File: src/rtl/lsu_pkg.sv
// Shared constants and state type for the load/store unit.
package lsu_pkg;

  localparam logic [2:0] F3_B  = 3'b000;
  localparam logic [2:0] F3_H  = 3'b001;
  localparam logic [2:0] F3_W  = 3'b010;
  localparam logic [2:0] F3_BU = 3'b100;
  localparam logic [2:0] F3_HU = 3'b101;

  localparam logic [1:0] ERR_NONE     = 2'd0;
  localparam logic [1:0] ERR_MISALIGN = 2'd1;
  localparam logic [1:0] ERR_ILLEGAL  = 2'd2;
  localparam logic [1:0] ERR_TIMEOUT  = 2'd3;

  typedef enum logic [1:0] {
    S_IDLE,
    S_REQ,
    S_WAIT,
    S_DONE
  } lsu_state_e;

endpackage

File: src/rtl/lsu_align.sv
// Combinational datapath: store strobes/lane replication, access checking,
// and load lane selection with sign/zero extension.
module lsu_align
  import lsu_pkg::*;
(
  input  logic        chk_we,
  input  logic [1:0]  chk_off,
  input  logic [2:0]  chk_func3,
  input  logic [31:0] st_data,
  output logic [3:0]  st_strb,
  output logic [31:0] st_lanes,
  output logic [1:0]  chk_err,
  input  logic [1:0]  ld_off,
  input  logic [2:0]  ld_func3,
  input  logic [31:0] ld_word,
  output logic [31:0] ld_data
);

  logic        illegal;
  logic        misalign;
  logic [7:0]  ld_byte;
  logic [15:0] ld_half;

  always_comb begin
    st_strb  = '0;
    st_lanes = st_data;
    case (chk_func3[1:0])
      2'b00: begin
        st_strb  = 4'b0001 << chk_off;
        st_lanes = {4{st_data[7:0]}};
      end
      2'b01: begin
        st_strb  = 4'b0011 << chk_off;
        st_lanes = {2{st_data[15:0]}};
      end
      default: st_strb = 4'b1111;
    endcase
    // Reads never drive byte enables.
    if (!chk_we) st_strb = '0;
  end

  always_comb begin
    if (chk_we) illegal = !(chk_func3 inside {F3_B, F3_H, F3_W});
    else        illegal = !(chk_func3 inside {F3_B, F3_H, F3_W, F3_BU, F3_HU});
    misalign = ((chk_func3[1:0] == 2'b01) && chk_off[0]) ||
               ((chk_func3[1:0] == 2'b10) && (chk_off != 2'b00));
    if (illegal)       chk_err = ERR_ILLEGAL;
    else if (misalign) chk_err = ERR_MISALIGN;
    else               chk_err = ERR_NONE;
  end

  always_comb begin
    case (ld_off)
      2'd0:    ld_byte = ld_word[7:0];
      2'd1:    ld_byte = ld_word[15:8];
      2'd2:    ld_byte = ld_word[23:16];
      default: ld_byte = ld_word[31:24];
    endcase
    ld_half = ld_off[1] ? ld_word[31:16] : ld_word[15:0];
    case (ld_func3)
      F3_B:    ld_data = {{24{ld_byte[7]}}, ld_byte};
      F3_BU:   ld_data = {24'h0, ld_byte};
      F3_H:    ld_data = {{16{ld_half[15]}}, ld_half};
      F3_HU:   ld_data = {16'h0, ld_half};
      default: ld_data = ld_word;
    endcase
  end

endmodule

File: src/rtl/load_store_unit.sv
// Load/store unit: turns a core access into a handshaked word-aligned memory
// transaction, stalls the pipeline until done, and reports errors/timeouts.
module load_store_unit
  import lsu_pkg::*;
#(
  parameter int unsigned TIMEOUT_CYCLES = 255,
  parameter int unsigned CNT_W          = 8
) (
  input  logic        clk,
  input  logic        rst,
  input  logic        cpu_read,
  input  logic        cpu_write,
  input  logic [31:0] cpu_addr,
  input  logic [31:0] cpu_wdata,
  input  logic [2:0]  cpu_func3,
  output logic [31:0] cpu_rdata,
  output logic        cpu_stall,
  output logic [1:0]  err_code,
  output logic        mem_req,
  output logic        mem_we,
  output logic [31:0] mem_addr,
  output logic [3:0]  mem_wstrb,
  output logic [31:0] mem_wdata,
  input  logic        mem_ready,
  input  logic        mem_rvalid,
  input  logic [31:0] mem_rdata
);

  localparam logic [CNT_W-1:0] CNT_LAST = CNT_W'(TIMEOUT_CYCLES - 1);

  lsu_state_e       state_q, state_d;
  logic [CNT_W-1:0] cnt_q, cnt_d;
  logic             we_q, we_d;
  logic [29:0]      waddr_q, waddr_d;
  logic [3:0]       strb_q, strb_d;
  logic [31:0]      wdata_q, wdata_d;
  logic [1:0]       off_q, off_d;
  logic [2:0]       f3_q, f3_d;
  logic [31:0]      rdata_q, rdata_d;
  logic [1:0]       err_q, err_d;

  logic             req_in;
  logic             to_hit;
  logic [3:0]       st_strb;
  logic [31:0]      st_lanes;
  logic [1:0]       chk_err;
  logic [31:0]      ld_data;

  assign req_in = cpu_read || cpu_write;
  assign to_hit = (cnt_q == CNT_LAST);

  lsu_align u_align (
    .chk_we   (cpu_write),
    .chk_off  (cpu_addr[1:0]),
    .chk_func3(cpu_func3),
    .st_data  (cpu_wdata),
    .st_strb  (st_strb),
    .st_lanes (st_lanes),
    .chk_err  (chk_err),
    .ld_off   (off_q),
    .ld_func3 (f3_q),
    .ld_word  (mem_rdata),
    .ld_data  (ld_data)
  );

  always_ff @(posedge clk or negedge rst) begin
    if (!rst) begin
      state_q <= S_IDLE;
      cnt_q   <= '0;
      we_q    <= 1'b0;
      waddr_q <= '0;
      strb_q  <= '0;
      wdata_q <= '0;
      off_q   <= '0;
      f3_q    <= '0;
      rdata_q <= '0;
      err_q   <= ERR_NONE;
    end else begin
      state_q <= state_d;
      cnt_q   <= cnt_d;
      we_q    <= we_d;
      waddr_q <= waddr_d;
      strb_q  <= strb_d;
      wdata_q <= wdata_d;
      off_q   <= off_d;
      f3_q    <= f3_d;
      rdata_q <= rdata_d;
      err_q   <= err_d;
    end
  end

  always_comb begin
    state_d = state_q;
    cnt_d   = cnt_q;
    we_d    = we_q;
    waddr_d = waddr_q;
    strb_d  = strb_q;
    wdata_d = wdata_q;
    off_d   = off_q;
    f3_d    = f3_q;
    rdata_d = rdata_q;
    err_d   = err_q;
    case (state_q)
      S_IDLE: begin
        if (req_in) begin
          we_d    = cpu_write;
          waddr_d = cpu_addr[31:2];
          strb_d  = st_strb;
          wdata_d = st_lanes;
          off_d   = cpu_addr[1:0];
          f3_d    = cpu_func3;
          rdata_d = '0;
          err_d   = chk_err;
          cnt_d   = '0;
          state_d = (chk_err == ERR_NONE) ? S_REQ : S_DONE;
        end
      end
      S_REQ: begin
        // A completing handshake takes priority over the timeout on the same cycle.
        if (mem_ready && (we_q || mem_rvalid)) begin
          if (!we_q) rdata_d = ld_data;
          state_d = S_DONE;
        end else if (to_hit) begin
          rdata_d = '0;
          err_d   = ERR_TIMEOUT;
          state_d = S_DONE;
        end else begin
          cnt_d = cnt_q + 1'b1;
          if (mem_ready) state_d = S_WAIT;
        end
      end
      S_WAIT: begin
        if (mem_rvalid) begin
          rdata_d = ld_data;
          state_d = S_DONE;
        end else if (to_hit) begin
          rdata_d = '0;
          err_d   = ERR_TIMEOUT;
          state_d = S_DONE;
        end else begin
          cnt_d = cnt_q + 1'b1;
        end
      end
      default: state_d = S_IDLE;
    endcase
  end

  assign mem_req   = (state_q == S_REQ);
  assign mem_we    = mem_req && we_q;
  assign mem_addr  = mem_req ? {waddr_q, 2'b00} : '0;
  assign mem_wstrb = mem_req ? strb_q : '0;
  assign mem_wdata = mem_req ? wdata_q : '0;

  // Gated by reset so a request held during reset does not show a stall.
  assign cpu_stall = rst && (((state_q == S_IDLE) && req_in) ||
                             (state_q == S_REQ) || (state_q == S_WAIT));
  assign cpu_rdata = (state_q == S_DONE) ? rdata_q : '0;
  assign err_code  = (state_q == S_DONE) ? err_q : ERR_NONE;

endmodule

File: config.mk
export PLATFORM = ihp-sg13g2
export DESIGN_NAME = load_store_unit
export DESIGN_NICKNAME = d
export VERILOG_FILES = /design/src/rtl/lsu_pkg.sv /design/src/rtl/lsu_align.sv /design/src/rtl/load_store_unit.sv
export SDC_FILE = /design/constraint.sdc
export NUM_CORES = 1
export LEC_CHECK = 0
export BUFFER_PORTS_ARGS = -buffer_cell sg13g2_buf_4
export CORE_ASPECT_RATIO = 0.9
export CORE_MARGIN = 20
export CORE_UTILIZATION = 30
export DETAILED_ROUTE_END_ITERATION = 16
export GPL_ROUTABILITY_DRIVEN = 0
export PLACE_DENSITY = 0.55
export REMOVE_ABC_BUFFERS = 1
export SYNTH_ARGS = -nofsm -noshare
export SYNTH_HDL_FRONTEND = slang
export SYNTH_SLANG_ARGS = --single-unit
File: constraint.sdc
create_clock -name clk -period 3.83 [get_ports clk]
set_input_delay 0.766 -clock clk [delete_from_list [all_inputs] [get_ports clk]]
set_output_delay 0.766 -clock clk [all_outputs]
set_load 0.02 [all_outputs]
==> results of run 1 <==
worst min-delay path: stages (launching register included):
cell,delay (ps)
dfrbpq_1,170
nand2_1,30
o21ai_1,40
through the flow:
stage | hold slack [ps] | cell area (sq um) | setup WS [ps] | instances | util
after CTS | 281 | 16000 | 1210 | 971 | 0.433
after global routing | 295 | 16000 | 1050 | 971 | 0.433
after global placement | 271 | 14400 | 1620 | 910 | 0.390
after detailed placement | 275 | 14400 | 1580 | 910 | 0.390
after floorplan | 261 | 10800 | 640 | 621 | -
final | 277 | 16000 | 1280 | 971 | 0.433
registers in the layout, indices dropped and copies added, names as in the netlist:
| signal | count |
|---|---|
| rdata_q | 32 |
| wdata_q | 32 |
| waddr_q | 30 |
| cnt_q | 8 |
| strb_q | 4 |
| f3_q | 3 |
| err_q | 2 |
| off_q | 2 |
| state_q | 2 |
| we_q | 1 |
area by class of cell:
type / instances / area [sq um] / area share
Inverter: 11 / 59.9 / 0.00374
Clock buffer: 49 / 1500 / 0.0940
Clock inverter: 12 / 65.3 / 0.00408
Multi-Input combinational cell: 492 / 5080 / 0.317
Tie cell: 2 / 14.5 / 0.000907
Timing Repair Buffer: 289 / 3600 / 0.225
Sequential cell: 116 / 5680 / 0.355
cell usage in the layout (no fill, tap or decap):
master / n
nand4_1: 2
buf_8: 33
nand2b_1: 12
or4_1: 2
nor4_2: 2
buf_1: 82
nand3b_1: 2
nand3_1: 18
and3_1: 3
nor3_2: 1
xor2_1: 1
dfrbpq_1: 116
mux4_1: 1
xnor2_1: 4
nand2_1: 45
or3_1: 2
or2_1: 9
nor4_1: 2
a221oi_1: 3
o21ai_1: 76
nor2b_1: 12
buf_16: 16
mux2_1: 56
and2_1: 117
a22oi_1: 9
inv_1: 23
nor2_1: 27
buf_4: 207
tielo: 2
a21o_1: 21
nor3_1: 4
a21oi_1: 61
report_power, final:
part / internal [mW] / total [mW] / switching, mW
logic: 0.938 / 1.97 / 1.03
clock network: 1.24 / 1.74 / 0.491
registers: 2.42 / 2.63 / 0.209
total: 4.60 / 6.33 / 1.73
per-layer routing:
metal,share of wire,track usage
Metal3,0.54,0.140
Metal4,0.0096,0.000548
Metal2,0.45,0.145
Metal5,0,0
kinds of logic (layout without fill, tap and decap cells):
logic type | Yosys count | after routing | synth area share
and+or+nand+nor | 260 | 260 | 0.204
DFF | 116 | 116 | 0.503
other | 1 | 2 | 0.000642
xor gates and xnor gates | 5 | 5 | 0.00642
muxes | 57 | 57 | 0.0932
buffers and inverters | 69 | 361 | 0.0472
AOI/OAI and AO/OA | 170 | 170 | 0.146
worst paths after layout:
check | start | endpoint | slack, ps | cells past startpoint
worst min register to register | wdata_q[14] | wdata_q[14] | 280 | 2
max in group asynchronous | rst | rdata_q[24] | 1980 | 7
worst max-delay path | state_q[1] | mem_addr[9] | 1280 | 7
min in group asynchronous | rst | waddr_q[14] | 750 | 2
worst min-delay path | wdata_q[14] | wdata_q[14] | 280 | 2
worst max register to register | state_q[1] | rdata_q[21] | 1910 | 9
==> results.sh, run 1 <==
export IMPL_status="complete, but fails checks"
export IMPL_violations="fanout limit"
export IMPL_core_area_sq_um=37000
export IMPL_synth_top_area_cell="dfrbpq_1"
export IMPL_rows=48
export IMPL_drv_fanout=1
export IMPL_clkSlewWorstSetupHoldPaths_ps=20
export IMPL_fmax_mhz=392
export IMPL_p_leak_nw=1440
export IMPL_syn_to_final_growth_pct=41.6
export IMPL_setup_tns_ps=0
export IMPL_grt_pass1_wl_um=43800
export IMPL_wl_um=29600
export IMPL_arrival_ps=1790
export IMPL_finalCriticalPeriod_ps=2550
export IMPL_cp_common_cell="buf_1"
export IMPL_fillerInstances=2264
export IMPL_port_buffer_count=207
export IMPL_netlist_area_sq_um=11300
export IMPL_die_area_sq_um=54800
export IMPL_worst_pin_slew_ps=401
export IMPL_first_global_vias=6144
export IMPL_antenna_found_initial=0
export IMPL_wl_metal4_um=283
export IMPL_grt_start_max_net_pins=17
export IMPL_metal2_length_um=13400
export IMPL_die_width_um=245
export IMPL_synth_seq_area_share=0.503
export IMPL_cp_cell_sequence="buf_1 > nor2b_1 > buf_1 > buf_1 > buf_1 > and2_1 > buf_4"
export IMPL_viasPerCell=5.67
export IMPL_cts_setup_buffers=0
export IMPL_synth_most_common_cell="and2_1"
export IMPL_drc_errors=0
export IMPL_relSlewSlack=0.840
export IMPL_crit_slowest_cell="buf_1"
export IMPL_maxCapViolations=0
export IMPL_hold_buffers=0
export IMPL_ys_types=32
export IMPL_dr_first_iter_drc_count=232
export IMPL_netlist_instances=678
export IMPL_cts_buffer_depth=3
export IMPL_clock_sinks=116
export IMPL_synth_common_cells="and2_1, dfrbpq_1, o21ai_1"
export IMPL_cts_root_buf="buf_8"
export IMPL_period_share=0.667
export IMPL_dp_final_hpwl_um=24200
export IMPL_cp_end_kind="output port"
export IMPL_tapCellCount=0
export IMPL_worst_setup_path_type="reg -> out"
export IMPL_final_layout_size_suffix_gt1_frac=0.267
export IMPL_fin_nets=1066
export IMPL_required_ps=3060
export IMPL_drtPass1Iterations=4
export IMPL_crit_buf_inv=5
export IMPL_grt_overflow_total=0
export IMPL_die_y_um=224
export IMPL_htreeDepth=5
export IMPL_yosys_warnings=1
export IMPL_wl_per_cell_um=30.5
export IMPL_ant_nets=0
export IMPL_initial_utilization=0.305
export IMPL_slew_violations=0
export IMPL_slowest_delay_ps=250
export IMPL_cts_tree="done"
export IMPL_start_kind="flip-flop"
export IMPL_min_path_type="reg -> reg"
export IMPL_ios=210
export IMPL_cp_max_fo=8
export IMPL_ir_drop_mv=5.36
export IMPL_yosys_most_used_dff="dfrbpq_1"
export IMPL_setup_violations=0
export IMPL_clk_latency_ps=370
export IMPL_diodes=0
export IMPL_num_vias=5510
export IMPL_routed_wl_metal3_um=15900
export IMPL_track_usage=0.0715
export IMPL_worst_path_dominant_cell_family="buffers and inverters"
export IMPL_cts_buffers=49
export IMPL_rsz0062_at_grt="no"
export IMPL_power_density_nw_per_um2=396
export IMPL_postSynthAreaPerCell_sq_um=16.7
export IMPL_ys_ff_latch=116
export IMPL_synthTopCellsByArea="dfrbpq_1, and2_1, mux2_1"
export IMPL_cts_resized=0
export IMPL_p_total_mw=6.33
export IMPL_clock_skew_ps=6.05
export IMPL_synth_top_cell_area_share=0.503
export IMPL_hold_violations=0
No activity file was read; power rests on OpenSTA's default activity.
==> run 2: changes to the inputs <==
--- a/config.mk
+++ b/config.mk
@@ -5,6 +5,7 @@
 export SDC_FILE = /design/constraint.sdc
 export NUM_CORES = 1
 export LEC_CHECK = 0
+export ABC_AREA = 1
 export BUFFER_PORTS_ARGS = -buffer_cell sg13g2_buf_4
 export CORE_ASPECT_RATIO = 0.9
 export CORE_MARGIN = 20
==> constraint.sdc (replaced) <==
create_clock -name clk -period 2.5 [get_ports clk]
set_input_delay 0.5 -clock clk [delete_from_list [all_inputs] [get_ports clk]]
set_output_delay 0.5 -clock clk [all_outputs]
set_load 0.02 [all_outputs]
==> run 2 against run 1 <==
  * The run still ends with fanout limit unresolved
  * Synthesized area increased by 3.7%
  * Sequential power increased by 47%
  * Die area rose by 3.1%
  * Non-clock buffer count is 1 lower
  * Via count grew 8.4%
  * Global-route usage barely moved
  * Worst hold slack improved by 6.8 ps
  * Total power increased by 55%
  * First-iteration DRC count shrank 22%
  * Routed wire length rose by 3.1%
  * Critical path depth unchanged
  * Critical endpoint is now mem_addr[8]
==> results.sh, run 2 <==
export IMPL_status="complete, but fails checks"
export IMPL_violations="fanout limit"
export IMPL_grt_overflow_total=0
export IMPL_ir_drop_mv=11.3
export IMPL_synth_common_cells="nand2_1, dfrbpq_1, nor2b_1"
export IMPL_whs_ps=284
export IMPL_slew_violations=0
export IMPL_place_inst=1019
export IMPL_cp_common_cell="buf_1"
export IMPL_relSlewSlack=0.829
export IMPL_power_frac_seq=0.393
export IMPL_yosys_most_used_dff="dfrbpq_1"
export IMPL_clock_skew_ps=15.2
export IMPL_setup_violations=0
export IMPL_cts_buffers=49
export IMPL_cts_resized=0
export IMPL_drv_fanout=1
export IMPL_die_area_sq_um=56500
export IMPL_core_area_sq_um=37700
export IMPL_wl_um=30500
export IMPL_syn_to_final_growth_pct=39.1
export IMPL_drc_errors=0
export IMPL_hold_path_end="rdata_q[11]"
export IMPL_synth_most_common_cell="nand2_1"
export IMPL_dpl_worst_slack_ps=675
export IMPL_grt_start_max_net_pins=17
export IMPL_wl_per_cell_um=28.3
export IMPL_ys_ff_latch=116
export IMPL_power_density_nw_per_um2=603
export IMPL_sw_frac_of_total=0.283
export IMPL_ant_nets=0
export IMPL_clkSlewWorstSetupHoldPaths_ps=30
export IMPL_start_kind="flip-flop"
export IMPL_cp_max_fo=8
export IMPL_combPwrFrac=0.336
export IMPL_track_usage=0.0718
export IMPL_grt_pass1_wl_um=45800
export IMPL_worst_pin_slew_ps=429
export IMPL_rsz0062_at_grt="no"
export IMPL_final_layout_size_suffix_gt1_frac=0.274
export IMPL_netlist_instances=779
export IMPL_min_path_type="reg -> reg"
export IMPL_worstReg2RegEnd="rdata_q[23]"
export IMPL_r2r_slack_ps=930
export IMPL_p_leak_nw=1460
export IMPL_crit_path_start="state_q[0]"
export IMPL_p_clk_frac=0.271
export IMPL_first_global_vias=6527
export IMPL_diodes=0
export IMPL_maxCapViolations=0
export IMPL_num_vias=5972
export IMPL_rows=48
export IMPL_hold_violations=0
export IMPL_clock_sinks=116
export IMPL_arrival_ps=1470
export IMPL_viasPerCell=5.53
export IMPL_setup_slack_ps=526
export IMPL_p_total_mw=9.83
export IMPL_synth_seq_area_share=0.485
export IMPL_finalCriticalPeriod_ps=1970
export IMPL_worst_setup_path_type="reg -> out"
export IMPL_synthTopCellsByArea="dfrbpq_1, nand2_1, nor2b_1"
export IMPL_hold_buffers=0
export IMPL_min_path_cells=2
export IMPL_cts_tree="done"
export IMPL_htreeDepth=5
export IMPL_period_share=0.789
export IMPL_die_y_um=228
export IMPL_ios=210
export IMPL_layout_common_cells="buf_4, nand2_1, dfrbpq_1, nor2b_1, inv_1"
export IMPL_port_buffer_count=207
export IMPL_layout_cells_non_filler=1080
export IMPL_internal_power_mw=7.05
export IMPL_r2r_start="cnt_q[4]"
export IMPL_clk_latency_ps=370
export IMPL_cts_buffer_depth=3
export IMPL_slowest_delay_ps=200
export IMPL_initial_utilization=0.311
export IMPL_dp_final_hpwl_um=25200
export IMPL_placed_area_sq_um=14700
export IMPL_die_width_um=248
export IMPL_dr_first_iter_drc_count=181
export IMPL_reg2regPathDepth=8
export IMPL_design_area_sq_um=16300
export IMPL_p_switching_mw=2.78
export IMPL_cts_setup_buffers=0
export IMPL_yosys_warnings=1
export IMPL_cp_cell_sequence="inv_1 > nor2_2 > inv_2 > buf_1 > buf_1 > nor2b_1 > buf_4"
export IMPL_synth_top_cell_area_share=0.485
export IMPL_netlist_area_sq_um=11700
export IMPL_drtPass1Iterations=4
export IMPL_tapCellCount=0
export IMPL_ys_types=30
export IMPL_hp_start="rdata_q[11]"
export IMPL_cp_end_kind="output port"
export IMPL_crit_slowest_cell="dfrbpq_1"
export IMPL_final_common_cell="buf_4"
export IMPL_synth_top_area_cell="dfrbpq_1"
export IMPL_fmax_mhz=507
export IMPL_fin_nets=1175
export IMPL_reg_largest_list="rdata_q (32), wdata_q (32), waddr_q (30)"
export IMPL_cts_root_buf="buf_8"
export IMPL_postSynthAreaPerCell_sq_um=15.1
export IMPL_required_ps=2000
export IMPL_antenna_found_initial=0
==> run 2: cell count changes in the layout (fill, tap and decap cells not counted), moves of 9 or more <==
| cell | before | now |
|---|---|---|
| a21o_1 | 21 | 8 |
| nor2_1 | 27 | 52 |
| and2_1 | 117 | 1 |
| inv_1 | 23 | 80 |
| nand3_1 | 18 | 39 |
| a22oi_1 | 9 | 37 |
| nand2_2 | 0 | 25 |
| o21ai_1 | 76 | 33 |
| mux2_1 | 56 | 40 |
| nor2b_1 | 12 | 83 |
| or2_1 | 9 | 0 |
| a21oi_1 | 61 | 15 |
| nand2_1 | 45 | 185 |
==> run 2: metrics by stage <==
stage                      util  TNS, ps
after floorplan               -   -46700
after global placement    0.391        0
after detailed placement  0.391        0
after CTS                 0.432        0
after global routing      0.432        0
final                     0.432        0
==> run 2: final cells by class <==
type / instances / area, sq um
clock buffer: 49 / 1500
inverter: 72 / 403
tie: 2 / 14.5
fill: 2353 / 21400
multi-input combinational: 541 / 5040
clock inverter: 12 / 65.3
sequential: 116 / 5680
timing repair buffer: 288 / 3600
==> run 2: worst max-delay path by stage <==
stage                   endpoint  slack (ps)  cells after the start
floorplan              strb_q[1]       -1360                      8
global placement      rdata_q[1]         700                     12
detailed placement   waddr_q[14]         670                      8
CTS                  mem_addr[8]         470                      7
global route        mem_addr[26]         370                      7
finish               mem_addr[8]         530                      7
==> run 2: kinds of logic after synthesis <==
group,after synthesis,synth area share
compound gates,94,0.0813
xor+xnor,2,0.00248
other cells,1,0.000619
flops,116,0.485
simple gates,405,0.284
mux,40,0.0619
buf+inv,121,0.0848
==> run 2: routing by layer <==
metal   vias up  share of wire  GRT usage  routed length (um)
Metal4        0          0.022          0                 680
Metal2     2723           0.53      0.177               16200
Metal1     3176              -          -                   -
Metal5        -              0          0                   0
Metal3       73           0.45      0.116               13600
==> run 2: power groups by stage <==
stage	sequential, mW	clock, mW	combinational [mW]
6_report	3.86	2.67	3.30
5_1_grt	3.92	2.79	3.65
3_5_place_dp	3.89	0	3.34
2_1_floorplan	3.82	0	2.03
3_3_place_gp	3.90	0	3.32
4_1_cts	3.87	2.69	3.36
==> run 2: worst max-delay path, delay by kind of cell, from the launching register on <==
kind	cells	cell delay, ps
flip-flops	1	200
AND/OR/NAND/NOR	2	240
buffers and inverters	5	680
==> run 3: changes to the inputs <==
--- a/config.mk
+++ b/config.mk
@@ -12,7 +12,7 @@
 export CORE_UTILIZATION = 30
 export DETAILED_ROUTE_END_ITERATION = 16
 export GPL_ROUTABILITY_DRIVEN = 0
-export PLACE_DENSITY = 0.55
+export PLACE_DENSITY = 0.57
 export REMOVE_ABC_BUFFERS = 1
 export SYNTH_ARGS = -nofsm -noshare
 export SYNTH_HDL_FRONTEND = slang
==> constraint.sdc (replaced) <==
create_clock -name clk -period 1.6 [get_ports clk]
set_input_delay 0.32 -clock clk [delete_from_list [all_inputs] [get_ports clk]]
set_output_delay 0.32 -clock clk [all_outputs]
set_load 0.02 [all_outputs]
==> run 3 against run 2 <==
  * The run still ends with fanout limit unresolved
  * Combinational power grew 67%
  * Non-clock buffer count grew 19
  * Utilization grew 0.95 points
  * Sequential share of layout area shrank 0.73 points
  * Sequential power grew 56%
  * Die area is the same
  * First-iteration DRC count grew 24%
  * Critical endpoint is now mem_wdata[17]
  * Largest power group unchanged
  * Highest routed layer unchanged
==> results.sh, run 3 (synthesis gave the netlist of run 2 again) <==
export IMPL_status="complete, but fails checks"
export IMPL_violations="fanout limit"
export IMPL_track_usage=0.0720
export IMPL_hold_buffers=0
export IMPL_dr_first_iter_drc_count=225
export IMPL_placed_area_sq_um=15000
export IMPL_clk_latency_ps=370
export IMPL_diodes=0
export IMPL_ir_drop_mv=18.4
export IMPL_layout_common_cells="buf_4, nand2_1, dfrbpq_1, inv_1, nor2b_1"
export IMPL_num_vias=5909
export IMPL_worst_setup_path_type="reg -> out"
export IMPL_design_area_sq_um=16700
export IMPL_initial_utilization=0.311
export IMPL_hold_violations=0
export IMPL_die_y_um=228
export IMPL_grt_pass1_wl_um=46000
export IMPL_period_share=0.947
export IMPL_cp_common_cell="buf_4"
export IMPL_first_global_vias=6535
export IMPL_cp_end_kind="output port"
export IMPL_ios=210
export IMPL_maxCapViolations=0
export IMPL_multi_input_area_sq_um=5060
export IMPL_seqCellArea_sq_um=5690
export IMPL_min_path_type="in -> reg"
export IMPL_drv_fanout=1
export IMPL_rsz0062_at_grt="yes"
export IMPL_grt_overflow_total=0
export IMPL_antenna_found_initial=0
export IMPL_rows=48
export IMPL_slowest_delay_ps=200
export IMPL_dp_final_hpwl_um=25000
export IMPL_cts_buffer_depth=3
export IMPL_die_width_um=248
export IMPL_fmax_mhz=660
export IMPL_whs_ps=132
export IMPL_tapCellCount=0
export IMPL_setup_violations=0
export IMPL_cts_tree="done"
export IMPL_die_area_sq_um=56500
export IMPL_clkSlewWorstSetupHoldPaths_ps=20
export IMPL_clock_sinks=116
export IMPL_post_route_util=0.442
export IMPL_dpl_worst_slack_ps=105
export IMPL_crit_slowest_cell="dfrbpq_2"
export IMPL_fin_nets=1194
export IMPL_cp_max_fo=8
export IMPL_cts_buffers=49
export IMPL_place_inst=1032
export IMPL_start_kind="flip-flop"
export IMPL_layout_cells_non_filler=1099
export IMPL_reg_largest_list="rdata_q (32), wdata_q (32), waddr_q (30)"
export IMPL_relSlewSlack=0.846
export IMPL_wl_um=30600
export IMPL_ant_nets=0
export IMPL_wl_per_cell_um=27.9
export IMPL_cp_cell_sequence="inv_2 > nor2_2 > inv_4 > buf_4 > buf_1 > nor2_1 > buf_4"
export IMPL_clock_skew_ps=4.84
export IMPL_viasPerCell=5.38
export IMPL_power_density_nw_per_um2=943
export IMPL_setup_tns_ps=0
export IMPL_p_leak_nw=1440
export IMPL_port_buffer_count=207
export IMPL_drtPass1Iterations=4
export IMPL_setup_slack_ps=85.2
export IMPL_syn_to_final_growth_pct=42.1
export IMPL_cts_root_buf="buf_8"
export IMPL_worst_pin_slew_ps=386
export IMPL_final_layout_size_suffix_gt1_frac=0.304
export IMPL_arrival_ps=1190
export IMPL_fillerInstances=2330
export IMPL_required_ps=1280
export IMPL_grt_start_max_net_pins=17
export IMPL_finalCriticalPeriod_ps=1510
export IMPL_drc_errors=0
export IMPL_slew_violations=0
export IMPL_p_total_mw=15.7
export IMPL_htreeDepth=5
export IMPL_final_common_cell="buf_4"
export IMPL_core_area_sq_um=37700
[run 3: report_power, final]
part / switching, mW / internal [mW]
Clock: 1.19 / 2.98
Sequential: 0.383 / 5.65
Combinational: 2.85 / 2.65
[run 3: worst paths after layout]
kind | start | end | slack, ps | depth (start not counted)
max | state_q[0] | mem_wdata[17] | 90 | 7
min | cpu_wdata[11] | wdata_q[11] | 130 | 3
max reg2reg | state_q[0] | rdata_q[21] | 190 | 11
min reg2reg | cnt_q[7] | cnt_q[7] | 290 | 2
max in group asynchronous | rst | rdata_q[20] | 880 | 4
min in group asynchronous | rst | rdata_q[16] | 180 | 1
[run 3: metal layers]
metal / track usage / wire (um) / vias up
Metal5: 0 / 0 / -
Metal1: - / - / 3203
Metal2: 0.171 / 16200 / 2663
Metal3: 0.122 / 14100 / 43
Metal4: 0.000622 / 269 / 0
[run 3: worst max-delay path, delay by kind of cell (launching register included)]
family	cells	cell delay (ps)
simple gates	2	170
buf+inv	5	450
flops	1	200
[run 3: layout make-up]
class / instances / area share
Sequential cell: 116 / 0.341
Clock buffer: 49 / 0.0903
Tie cell: 2 / 0.000871
Timing Repair Buffer: 307 / 0.236
Clock inverter: 12 / 0.00392
Multi-Input combinational cell: 541 / 0.304
Inverter: 72 / 0.0245
[run 3: timing repair]
action | CTS | global route
setup buffers | 3 | 3
gates resized for setup | 15 | 15
pin swaps | 1 | 1
endpoints found under the setup margin | 69 | 102
